## src/rtl/seg_scan_ctrl.sv

```systemverilog
// Four-digit common-anode seven-segment scan controller: binary-to-BCD conversion,
// time-multiplexed digit drive, leading-zero blanking, decimal points and blink.
module seg_scan_ctrl #(
    parameter int unsigned REFRESH_DIV = 50000,
    parameter int unsigned BLINK_HALF  = 250
) (
    input  logic        clk,
    input  logic        rst,
    input  logic [15:0] display_value,
    input  logic        load,
    input  logic [3:0]  dp_mask,
    input  logic        blank_lz,
    input  logic        blink_en,
    output logic        busy,
    output logic [7:0]  seg_data,
    output logic [3:0]  an
);

    localparam int unsigned PW = (REFRESH_DIV > 1) ? $clog2(REFRESH_DIV) : 1;
    localparam int unsigned BW = $clog2(BLINK_HALF + 1);
    localparam logic [PW-1:0] PRESC_LAST = PW'(REFRESH_DIV - 1);
    localparam logic [BW-1:0] BLINK_LAST = BW'(BLINK_HALF - 1);
    localparam logic [15:0]   MAX_SHOWN  = 16'd9999;

    typedef enum logic [1:0] {
        IDLE,
        CONV,
        UPDATE
    } conv_state_t;

    conv_state_t state, state_next;

    logic [15:0]   bin_sr;
    logic [15:0]   bcd_sr;
    logic [15:0]   bcd_adj;
    logic [3:0]    iter;
    logic [15:0]   digits;
    logic [15:0]   clamped;

    logic [PW-1:0] presc;
    logic          advance;
    logic [1:0]    idx;
    logic [BW-1:0] blink_cnt;
    logic          blink_phase;

    logic [3:0]    cur_digit;
    logic [3:0]    lz;
    logic          blanked;
    logic [6:0]    glyph;
    logic [7:0]    seg_next;
    logic [3:0]    an_next;

    // ---------------- Converter FSM ----------------
    always_ff @(posedge clk) begin
        if (rst) begin
            state <= IDLE;
        end else begin
            state <= state_next;
        end
    end

    always_comb begin
        state_next = state;
        case (state)
            IDLE:    if (load) state_next = CONV;
            CONV:    if (iter == 4'd15) state_next = UPDATE;
            UPDATE:  state_next = IDLE;
            default: state_next = IDLE;
        endcase
    end

    assign busy    = (state != IDLE);
    assign clamped = (display_value > MAX_SHOWN) ? MAX_SHOWN : display_value;

    // Add-3 correction on every BCD nibble before the shift.
    always_comb begin
        bcd_adj = bcd_sr;
        for (int unsigned i = 0; i < 4; i++) begin
            if (bcd_sr[i*4 +: 4] >= 4'd5) begin
                bcd_adj[i*4 +: 4] = bcd_sr[i*4 +: 4] + 4'd3;
            end
        end
    end

    always_ff @(posedge clk) begin
        if (rst) begin
            bin_sr <= '0;
            bcd_sr <= '0;
            iter   <= '0;
            digits <= '0;
        end else begin
            case (state)
                IDLE: begin
                    if (load) begin
                        bin_sr <= clamped;
                        bcd_sr <= '0;
                        iter   <= '0;
                    end
                end
                CONV: begin
                    bcd_sr <= {bcd_adj[14:0], bin_sr[15]};
                    bin_sr <= {bin_sr[14:0], 1'b0};
                    iter   <= iter + 4'd1;
                end
                UPDATE: begin
                    digits <= bcd_sr;
                end
                default: ;
            endcase
        end
    end

    // ---------------- Refresh prescaler and scan index ----------------
    assign advance = (presc == PRESC_LAST);

    always_ff @(posedge clk) begin
        if (rst) begin
            presc <= '0;
            idx   <= '0;
        end else begin
            if (advance) begin
                presc <= '0;
                idx   <= idx + 2'd1;
            end else begin
                presc <= presc + PW'(1);
            end
        end
    end

    // Blink counts scan advances and is parked at phase 0 while disabled.
    always_ff @(posedge clk) begin
        if (rst || !blink_en) begin
            blink_cnt   <= '0;
            blink_phase <= 1'b0;
        end else if (advance) begin
            if (blink_cnt == BLINK_LAST) begin
                blink_cnt   <= '0;
                blink_phase <= ~blink_phase;
            end else begin
                blink_cnt <= blink_cnt + BW'(1);
            end
        end
    end

    // ---------------- Digit decode and output registers ----------------
    assign cur_digit = digits[{idx, 2'b00} +: 4];

    // lz[k]: digit k and every higher digit are zero.
    always_comb begin
        lz[3] = (digits[15:12] == 4'd0);
        lz[2] = lz[3] && (digits[11:8] == 4'd0);
        lz[1] = lz[2] && (digits[7:4] == 4'd0);
        lz[0] = lz[1] && (digits[3:0] == 4'd0);
    end

    assign blanked = blank_lz && (idx != 2'd0) && lz[idx];

    always_comb begin
        case (cur_digit)
            4'd0:    glyph = 7'h40;
            4'd1:    glyph = 7'h79;
            4'd2:    glyph = 7'h24;
            4'd3:    glyph = 7'h30;
            4'd4:    glyph = 7'h19;
            4'd5:    glyph = 7'h12;
            4'd6:    glyph = 7'h02;
            4'd7:    glyph = 7'h78;
            4'd8:    glyph = 7'h00;
            4'd9:    glyph = 7'h10;
            default: glyph = 7'h7F;
        endcase
    end

    always_comb begin
        seg_next = 8'hFF;
        an_next  = 4'b1111;
        if (!(blink_en && blink_phase)) begin
            an_next  = ~(4'b0001 << idx);
            seg_next = {~dp_mask[idx], blanked ? 7'h7F : glyph};
        end
    end

    always_ff @(posedge clk) begin
        if (rst) begin
            seg_data <= 8'hFF;
            an       <= 4'b1111;
        end else begin
            seg_data <= seg_next;
            an       <= an_next;
        end
    end

endmodule

```

## config.mk

```make
export PLATFORM = ihp-sg13g2
export DESIGN_NAME = seg_scan_ctrl
export DESIGN_NICKNAME = d
export VERILOG_FILES = /design/src/rtl/seg_scan_ctrl.sv
export SDC_FILE = /design/constraint.sdc
export NUM_CORES = 1
export LEC_CHECK = 0
export ABC_AREA = 0
export BUFFER_PORTS_ARGS = -buffer_cell sg13g2_buf_4
export CAP_MARGIN = 40
export CORE_ASPECT_RATIO = 0.9
export CORE_UTILIZATION = 30
export DETAILED_ROUTE_END_ITERATION = 8
export SYNTH_ARGS = -nofsm -noshare
export SYNTH_HDL_FRONTEND = slang
export SYNTH_SLANG_ARGS = --single-unit
```

## constraint.sdc

```tcl
create_clock -name clk -period 2.95 [get_ports clk]
set_input_delay 0.1475 -clock clk [delete_from_list [all_inputs] [get_ports clk]]
set_output_delay 0.1475 -clock clk [all_outputs]
set_load 0.03 [all_outputs]
```

==> summary.txt, run 1 <==
Run status
  – Failing checks: max-fanout violations
  – Outcome: finished with violations

GRT
  – Largest net degree at the start of global routing: 17
  – GR Overflow Total: 0
  – First-pass GRT wire length: 20,800 µm
  – Initial antenna violation count: 0
  – Vias in the first global route: 3,618
  – Total track usage: 0.0433

Setup path
  – Critical Path Sink Type: register
  – CP Class: reg -> reg
  – Crit path required time: 3.12 ns
  – Slowest Stage Delay on Critical Path: 0.35 ns
  – Crit-path cells: nand4_1 -> nor4_2 -> nand2_2 -> nand2b_2 -> buf_1 -> nor2_1
  – CP Launch Type: register
  – Crit Path Max Fanout: 8
  – CP max-delay cell: nand4_1
  – Data arrival, critical path: 1.74 ns

Pwr
  – Power per standard cell area: 294 nW/µm²
  – VDD IR-drop max: 4950 µV
  – P_leak: 1110 nW
  – Pwr Total: 3.02 mW

STA
  – Max-fanout violation count: 1
  – Worst hold margin: 0.0314 ns
  – Final setup violation count: 0
  – Setup TNS: 0 ns
  – Fin crit period: 1.57 ns
  – RSZ-0062 raised after global routing: false
  – Final hold violations: 0
  – Fin crit share: 0.532
  – Tightest Pin Transition: 0.389 ns
  – Worst setup margin: 1.38 ns
  – Worst rel slew slack: 0.845
  – Fin. max-slew vios: 0
  – Max Freq: 0.638 GHz
  – Clk_skew: 0.0158 ns

Clock network
  – Longest Clk Path Bufs: 2
  – TritonCTS clock tree: done
  – Post_cts resized: 0
  – H-tree levels: 4
  – Clk root buf: buf_8
  – Cts-stage hold buffer count: 0
  – Number of CTS-inserted buffers: 17
  – Worst-path clk slew: 0.03 ns
  – # Post-CTS Setup Buffers: 0
  – Clock Latency Late Sink: 0.30 ns
  – TritonCTS Sinks: 93

Detailed routing
  – Antenna-violating nets left: 0
  – Routed WL: 12,800 µm
  – Initial DRT Pass Iterations: 4
  – DRC Markers: 0
  – Vias per cell: 5.50
  – Via count: 3,523
  – Initial DRC count: 138
  – Wire length per cell: 19.9 µm

Floorplan
  – # rows: 41
  – Tapcells: 0
  – Die width: 212 µm
  – Core Region: 27,300 µm²
  – Die height: 194 µm
  – Initial Utilization: 0.309
  – Die area: 41,100 µm²
  – Boundary pin count: 38

Cells and area
  – Non-filler cells, final: 640
  – Synth-to-layout area growth: 21.7%
  – NumNets Final: 664
  – Design area: 10,300 µm²
  – Final core occ: 0.377
  – Most frequent cells in the layout: 93 x dfrbpq_1, 93 x tiehi, 64 x nand2_1
  – Share of layout cells above drive strength 1: 0.0938
  – Diodes inserted: 0

Placement
  – Final HPWL DP: 9620 µm
  – Dpl cells: 620
  – Post-Place Setup Slack: 1.34 ns
  – PortBufs: 37
  – Routability cong.: 0.454
  – DP Area: 9520 µm²

Yosys
  – Syn_area_per_cell: 16.8 µm²
  – Mapped cell area: 8450 µm²
  – Yosys warns: 1
  – Cell taking the most area after synthesis: dfrbpq_1
  – Leading post-synthesis cells by cell area: dfrbpq_1 54%, nand2_1 5.5%, a21oi_1 5.4%
  – Post-synthesis sequential area ratio: 0.539
  – Synth cell types: 34
  – Syn Inst Count: 504
  – Top-area cell type share of the netlist area: 0.539
  – Flops & latches, synth: 93

Flow run
  – MaxCap Viol Count: 0

Hold path
  – Hold Path Class: in -> reg
## sequential cells by signal, summed over array words and instances (netlist names)
register and count:
blink_phase 1, seg_data 8, state 2, digits 16
idx 2, blink_cnt 8, an 4, bcd_sr 16
iter 4, presc 16, bin_sr 16
## final cells by class
class                      count  area (µm²)
clock buffer                  17         749
sequential                    93        4560
clock inverter                 3        16.3
tie                           93         675
inverter                      21         114
timing repair buffer          64         733
fill                        1723       17000
multi-input combinational    349        3440
## cells by family (layout without fill, tap and decap cells)
group / after synthesis / count (layout) / share of synthesized area
AOI/OAI and AO/OA: 112 / 112 / 0.130
and+or+nand+nor: 204 / 204 / 0.206
muxes: 7 / 7 / 0.0268
xor gates and xnor gates: 26 / 26 / 0.0447
buffers and inverters: 61 / 105 / 0.0528
other: 1 / 93 / 0.000859
DFF: 93 / 93 / 0.539
## Yosys cell counts
| library cell | count |
|---|---|
| buf_2 | 6 |
| nand3b_1 | 3 |
| nor4_2 | 2 |
| a221oi_1 | 5 |
| nor2_1 | 52 |
| or2_1 | 7 |
| nand4_1 | 12 |
| inv_1 | 21 |
| tiehi | 1 |
| xnor2_1 | 10 |
| nand2b_2 | 1 |
| a22oi_1 | 20 |
| o21ai_1 | 33 |
| mux4_1 | 5 |
| a21o_1 | 3 |
| nand2_2 | 1 |
| nor2b_1 | 8 |
| nor4_1 | 4 |
| buf_8 | 1 |
| buf_1 | 31 |
| and3_1 | 2 |
| dfrbpq_1 | 93 |
| or4_1 | 2 |
| nor3_2 | 1 |
| nand3_1 | 21 |
| a21oi_1 | 50 |
| and2_1 | 6 |
| mux2_1 | 2 |
| nand2b_1 | 10 |
| a21oi_2 | 1 |
| nand2_1 | 64 |
| buf_4 | 2 |
| xor2_1 | 16 |
| nor3_1 | 8 |
## worst max-delay path, delay by kind of cell, from the launching register on
family,cells,cell delay (ns)
flip-flops,1,0.22
AND/OR/NAND/NOR,5,1.05
buffers and inverters,1,0.17
## power by group
| group | internal, mW | switching [mW] |
|---|---|---|
| clock | 0.814 | 0.371 |
| sequential | 1.72 | 0.00915 |
| combinational | 0.0428 | 0.0635 |
| total | 2.58 | 0.444 |
## metal layers
layer | share of wire | wire length (µm) | GRT usage | vias to the layer above
Metal1 | - | - | - | 1975
Metal2 | 0.54 | 6840 | 0.106 | 1513
Metal3 | 0.46 | 5810 | 0.0714 | 35
Metal4 | 0.0082 | 104 | 0 | 0
Metal5 | 0 | 0 | 0 | -
## worst paths after layout
kind,slack (ns),start,end,cells after the start
max,1.38,presc[0]$_SDFF_PP0_,presc[8]$_SDFF_PP0_,6
min,0.03,display_value[11],bin_sr[11]$_SDFFE_PP0P_,3
max reg2reg,1.38,presc[0]$_SDFF_PP0_,presc[8]$_SDFF_PP0_,6
min reg2reg,0.29,bin_sr[13]$_SDFFE_PP0P_,bin_sr[13]$_SDFFE_PP0P_,2
Power figures use the tool's default switching activity.
==> run 2, diff against run 1 <==
--- a/config.mk
+++ b/config.mk
@@ -5,7 +5,7 @@
 export SDC_FILE = /design/constraint.sdc
 export NUM_CORES = 1
 export LEC_CHECK = 0
-export ABC_AREA = 0
+export ABC_AREA = 1
 export BUFFER_PORTS_ARGS = -buffer_cell sg13g2_buf_4
 export CAP_MARGIN = 40
 export CORE_ASPECT_RATIO = 0.9
==> constraint.sdc (replaced) <==
create_clock -name clk -period 1.44 [get_ports clk]
set_input_delay 0.072 -clock clk [delete_from_list [all_inputs] [get_ports clk]]
set_output_delay 0.072 -clock clk [all_outputs]
set_load 0.03 [all_outputs]
==> run 2 against run 1 <==
Area after synthesis shrank 4.3%. Via count up 3.9%. Cell count is 8.6% higher. The run ends with max-fanout violations, negative setup slack unresolved. Power grew 110%. Fmax is 7.8% higher. Clock-buffer cell count did not move. Sequential power up 110%. Critical path type unchanged.
==> summary.txt, run 2 <==
Run status
  – Outcome: finished with violations
  – Failing checks: max-fanout violations, negative setup slack

Clock network
  – Worst-path clk slew: 0.03 ns
  – TritonCTS clock tree: done
  – Clock Latency Late Sink: 0.30 ns
  – Longest Clk Path Bufs: 2
  – H-tree levels: 4
  – Number of CTS-inserted buffers: 17
  – TritonCTS Sinks: 93
  – Clk root buf: buf_8

Yosys
  – Post-synthesis sequential area ratio: 0.563
  – Flops & latches, synth: 93
  – Leading post-synthesis cells by cell area: dfrbpq_1 56%, o21ai_1 6.8%, nor2_1 5.3%
  – Synth cell types: 29
  – Top-area cell type share of the netlist area: 0.563
  – Cell taking the most area after synthesis: dfrbpq_1
  – Mapped cell area: 8090 µm²
  – Post-synth top cells: 93 x dfrbpq_1, 63 x inv_1, 61 x o21ai_1, 59 x nor2_1, 57 x nand2_1
  – Yosys warns: 1
  – Ys flop type: dfrbpq_1
  – Syn_area_per_cell: 15.7 µm²
  – Top-count cell post-synth: dfrbpq_1
  – Syn Inst Count: 516

Placement
  – Post-Place Setup Slack: 0.0351 ns
  – Routability cong.: 0.483
  – PortBufs: 37
  – Dpl cells: 659
  – Final HPWL DP: 10,300 µm

Floorplan
  – # rows: 40
  – Die height: 191 µm
  – Die width: 208 µm
  – Initial Utilization: 0.310
  – Tapcells: 0
  – Core Region: 26,100 µm²
  – Boundary pin count: 38
  – Die area: 39,700 µm²

Detailed routing
  – DR top layer: Metal4
  – Via count: 3,659
  – Wire length per cell: 19.1 µm
  – Antenna-violating nets left: 0
  – Metal4 Wirelength: 80 µm
  – Initial DRT Pass Iterations: 4
  – Metal3 wire len: 5980 µm
  – Initial DRC count: 144
  – DRC Markers: 0
  – Wire length on Metal2: 7220 µm
  – Vias per cell: 5.26
  – Routed WL: 13,300 µm

STA
  – Fin. max-slew vios: 0
  – Fin crit period: 1.45 ns
  – Max Freq: 0.687 GHz
  – Fin crit share: 1.01
  – Clk_skew: 0.00690 ns
  – Worst hold margin: 0.0205 ns
  – RSZ-0062 raised after global routing: true
  – Max-fanout violation count: 1
  – Final hold violations: 0
  – Tightest Pin Transition: 0.415 ns
  – Final setup violation count: 1
  – Worst rel slew slack: 0.834
  – Worst setup margin: -0.0150 ns

GRT
  – Total track usage: 0.0474
  – First-pass GRT wire length: 21,800 µm
  – Vias in the first global route: 3,808
  – Initial antenna violation count: 0
  – Largest net degree at the start of global routing: 17
  – GR Overflow Total: 0

Pwr
  – Power per standard cell area: 610 nW/µm²
  – VDD IR-drop max: 6060 µV
  – P_leak: 1040 nW

Cells and area
  – Most frequent cells in the layout: 93 x tiehi, 91 x dfrbpq_1, 66 x inv_1
  – Commonest non-fill, non-tap cell in the layout: tiehi
  – NumNets Final: 719
  – Non-filler cells, final: 695
  – Final core occ: 0.397
  – Share of layout cells above drive strength 1: 0.104
  – Diodes inserted: 0
  – Synth-to-layout area growth: 28.4%

Setup path
  – Data arrival, critical path: 1.63 ns
  – CP Launch Type: register
  – Crit Path Max Fanout: 4
  – Crit path required time: 1.61 ns
  – Critical Path Sink Type: register
  – CP Class: reg -> reg

Hold path
  – Hold Path Class: in -> reg

Flow run
  – MaxCap Viol Count: 0
[run 2: path summary, 6_finish.rpt]
check                           start  slack, ns                        to  cells after the start
max               presc[0]$_SDFF_PP0_      -0.01      presc[15]$_SDFF_PP0_                      9
min                 display_value[15]       0.02   bin_sr[12]$_SDFFE_PP0P_                      4
max reg2reg       presc[0]$_SDFF_PP0_      -0.01      presc[15]$_SDFF_PP0_                      9
min reg2reg  blink_phase$_SDFFE_PP0P_       0.29  blink_phase$_SDFFE_PP0P_                      1
[run 2: cell type report]
cell class | instances | area (µm²)
Clock buffer | 17 | 749
Clock inverter | 3 | 16.3
Inverter | 64 | 361
Fill cell | 1631 | 15700
Sequential cell | 93 | 4560
Tie cell | 93 | 675
Multi-Input combinational cell | 341 | 3050
Timing Repair Buffer | 84 | 971
[run 2: kinds of logic (layout without fill, tap and decap cells)]
kind of cell	after synthesis	in the layout	synth area share
and+or+nand+nor	207	207	0.217
AOI/OAI and AO/OA	133	133	0.157
DFF	93	93	0.563
buffers and inverters	81	168	0.0601
other	1	93	0.000898
xor gates and xnor gates	1	1	0.00180
[run 2: per-stage QoR]
stage / power [mW] / setup TNS, ns / cell area, µm²
2_1_floorplan: 3.80 / 0 / 8750
3_3_place_gp: 3.93 / 0 / 9410
3_5_place_dp: 3.93 / 0 / 9410
4_1_cts: 6.39 / 0 / 10300
5_1_grt: 6.54 / -0.161 / 10400
6_report: 6.33 / -0.0150 / 10400
[run 2: routing by layer]
metal	global-route usage	vias to the layer above
Metal2	0.112	1546
Metal1	-	2084
Metal5	0	-
Metal4	0	0
Metal3	0.0798	29
[run 2: report_power, final]
group          total, mW  switching, mW  internal [mW]
Clock               2.41          0.746           1.67
Sequential          3.60         0.0302           3.57
Combinational      0.321          0.200          0.122
[run 2: worst max-delay path: stages (launching register included)]
cell	delay, ns
dfrbpq_2	0.19
nand2_2	0.06
nor3_2	0.15
nand4_1	0.18
nor3_2	0.15
nand3_1	0.18
nor3_2	0.20
nand2_2	0.10
nand2b_2	0.04
nor2b_2	0.09
[run 2: what timing repair did]
action	CTS	global route
hold endpoints to repair	8	0
resized for setup	0	5
setup endpoints to repair	0	9
setup buffers	0	8
hold buffers	8	0
==> run 3, diff against run 2 <==
--- a/config.mk
+++ b/config.mk
@@ -6,11 +6,12 @@
 export NUM_CORES = 1
 export LEC_CHECK = 0
 export ABC_AREA = 1
-export BUFFER_PORTS_ARGS = -buffer_cell sg13g2_buf_4
 export CAP_MARGIN = 40
 export CORE_ASPECT_RATIO = 0.9
+export CORE_MARGIN = 25
 export CORE_UTILIZATION = 30
 export DETAILED_ROUTE_END_ITERATION = 8
+export DONT_BUFFER_PORTS = 1
 export SYNTH_ARGS = -nofsm -noshare
 export SYNTH_HDL_FRONTEND = slang
 export SYNTH_SLANG_ARGS = --single-unit
==> run 3 against run 2 <==
Largest cell class unchanged. Via count rose by 0.93%. The flow finishes with violations (max-fanout violations). Critical path depth unchanged. Global-route usage down 0.47 points. Combinational power fell by 14%.
==> summary.txt, run 3 (synthesized netlist as in run 2, its figures left out) <==
Hold path
  – Hold Path Class: in -> reg
  – Hold Crit Depth: 3

STA
  – Clk_skew: 0.00580 ns
  – Fin. max-slew vios: 0
  – RSZ-0062 raised after global routing: true
  – Fin crit period: 1.42 ns
  – Max-fanout violation count: 1
  – Max Freq: 0.702 GHz
  – Fin crit share: 0.989
  – Worst rel slew slack: 0.850
  – Final hold violations: 0
  – Tightest Pin Transition: 0.375 ns
  – Final setup violation count: 0

Cells and area
  – Share of layout cells above drive strength 1: 0.0553
  – NumNets Final: 693
  – Non-filler cells, final: 669
  – Commonest non-fill, non-tap cell in the layout: tiehi
  – Synth-to-layout area growth: 23.7%
  – Fill count: 1,651
  – Register area: 4560 µm²
  – Diodes inserted: 0
  – Multi-input logic area: 3050 µm²
  – Final core occ: 0.384
  – Most frequent cells in the layout: 93 x tiehi, 90 x dfrbpq_1, 66 x inv_1

Run status
  – Outcome: finished with violations
  – Failing checks: max-fanout violations

Pwr
  – VDD IR-drop max: 23,500 µV
  – Pwr Total: 6.32 mW
  – Power per standard cell area: 632 nW/µm²
  – P_leak: 1050 nW

Flow run
  – MaxCap Viol Count: 0

Placement
  – Dpl cells: 621
  – Final HPWL DP: 10,400 µm
  – Routability cong.: 0.474
  – PortBufs: 0

Floorplan
  – Die width: 223 µm
  – Core Region: 26,100 µm²
  – Die height: 206 µm
  – Boundary pin count: 38
  – Tapcells: 0
  – Initial Utilization: 0.310
  – # rows: 40
  – Die area: 45,900 µm²

Setup path
  – Crit Path Max Fanout: 4
  – Critical Path Sink Type: register
  – Crit-path cells: nand2_2 -> nor3_2 -> nand4_1 -> nor3_2 -> nand3_1 -> nor3_2 -> nand2_2 -> nand2b_2 -> nor2b_2
  – Crit-path most repeated cell: nor3_2
  – CP Launch Type: register
  – Crit path required time: 1.62 ns
  – Bufs and invs on worst path: 0
  – Slowest Stage Delay on Critical Path: 0.19 ns
  – CP Class: reg -> reg
  – Data arrival, critical path: 1.60 ns
  – Cell family with most CP delay: simple AND/OR/NAND/NOR gates
  – Worst r2r path cells: 9
  – CP Depth: 9
  – CP max-delay cell: dfrbpq_2

Clock network
  – Longest Clk Path Bufs: 2
  – H-tree levels: 4
  – Worst-path clk slew: 0.03 ns
  – TritonCTS Sinks: 93
  – Number of CTS-inserted buffers: 17
  – Clk root buf: buf_8
  – TritonCTS clock tree: done
  – Clock Latency Late Sink: 0.30 ns

Detailed routing
  – Initial DRT Pass Iterations: 5
  – Antenna-violating nets left: 0
  – Vias per cell: 5.52
  – Routed WL: 14,000 µm
  – DRC Markers: 0
  – Wire length per cell: 20.9 µm
  – Initial DRC count: 182
  – Via count: 3,693

GRT
  – Initial antenna violation count: 0
  – Largest net degree at the start of global routing: 19
  – Vias in the first global route: 3,770
  – First-pass GRT wire length: 22,400 µm
  – Total track usage: 0.0426
  – GR Overflow Total: 0
[run 3: layer usage]
metal / GRT usage / up-vias / routed length [µm]
Metal3: 0.0695 / 48 / 6220
Metal5: 0 / - / 0
Metal1: - / 2027 / -
Metal2: 0.105 / 1618 / 7470
Metal4: 0 / 0 / 267
[run 3: worst paths after layout]
path                                 start                        to  slack, ns
setup reg to reg       presc[0]$_SDFF_PP0_      presc[15]$_SDFF_PP0_       0.02
hold / removal            display_value[1]    bin_sr[1]$_SDFFE_PP0P_       0.02
hold reg to reg   blink_phase$_SDFFE_PP0P_  blink_phase$_SDFFE_PP0P_       0.29
setup / recovery       presc[0]$_SDFF_PP0_      presc[15]$_SDFF_PP0_       0.02
[run 3: metrics by stage]
step                worst slack [ns]  hold slack [ns]  setup TNS, ns  cell area [µm²]
floorplan                      0.157            0.186              0             8750
global placement               0.153            0.146              0             8850
detailed placement            0.0581            0.155              0             8850
CTS                          0.00277          0.00859              0             9890
global route                 -0.0510           0.0163        -0.0709            10000
finish                        0.0165           0.0204              0            10000
[run 3: layout make-up]
cell class              count  area share
inverters                  64      0.0361
tie cells                  93      0.0675
flip-flops and latches     93       0.456
repair buffers             58      0.0588
clock buffers              17      0.0749
clock inverters             3     0.00163
multi-input cells         341       0.305
[run 3: where the power goes]
group,internal [mW],total [mW],switching (mW)
registers,3.57,3.61,0.0427
logic,0.0943,0.276,0.181
clock network,1.67,2.43,0.763
total,5.33,6.32,0.988
[run 3: repair_timing]
action	CTS	global route
endpoints found under the setup margin	0	5
setup buffers	0	8
endpoints found under the hold margin	27	0
hold buffers	17	0
resized for setup	0	9
[run 3: tightest hold or removal path: cells and delay by family]
family	cells	cell delay, ns
and+or+nand+nor	1	0.07
AOI/OAI and AO/OA	2	0.11
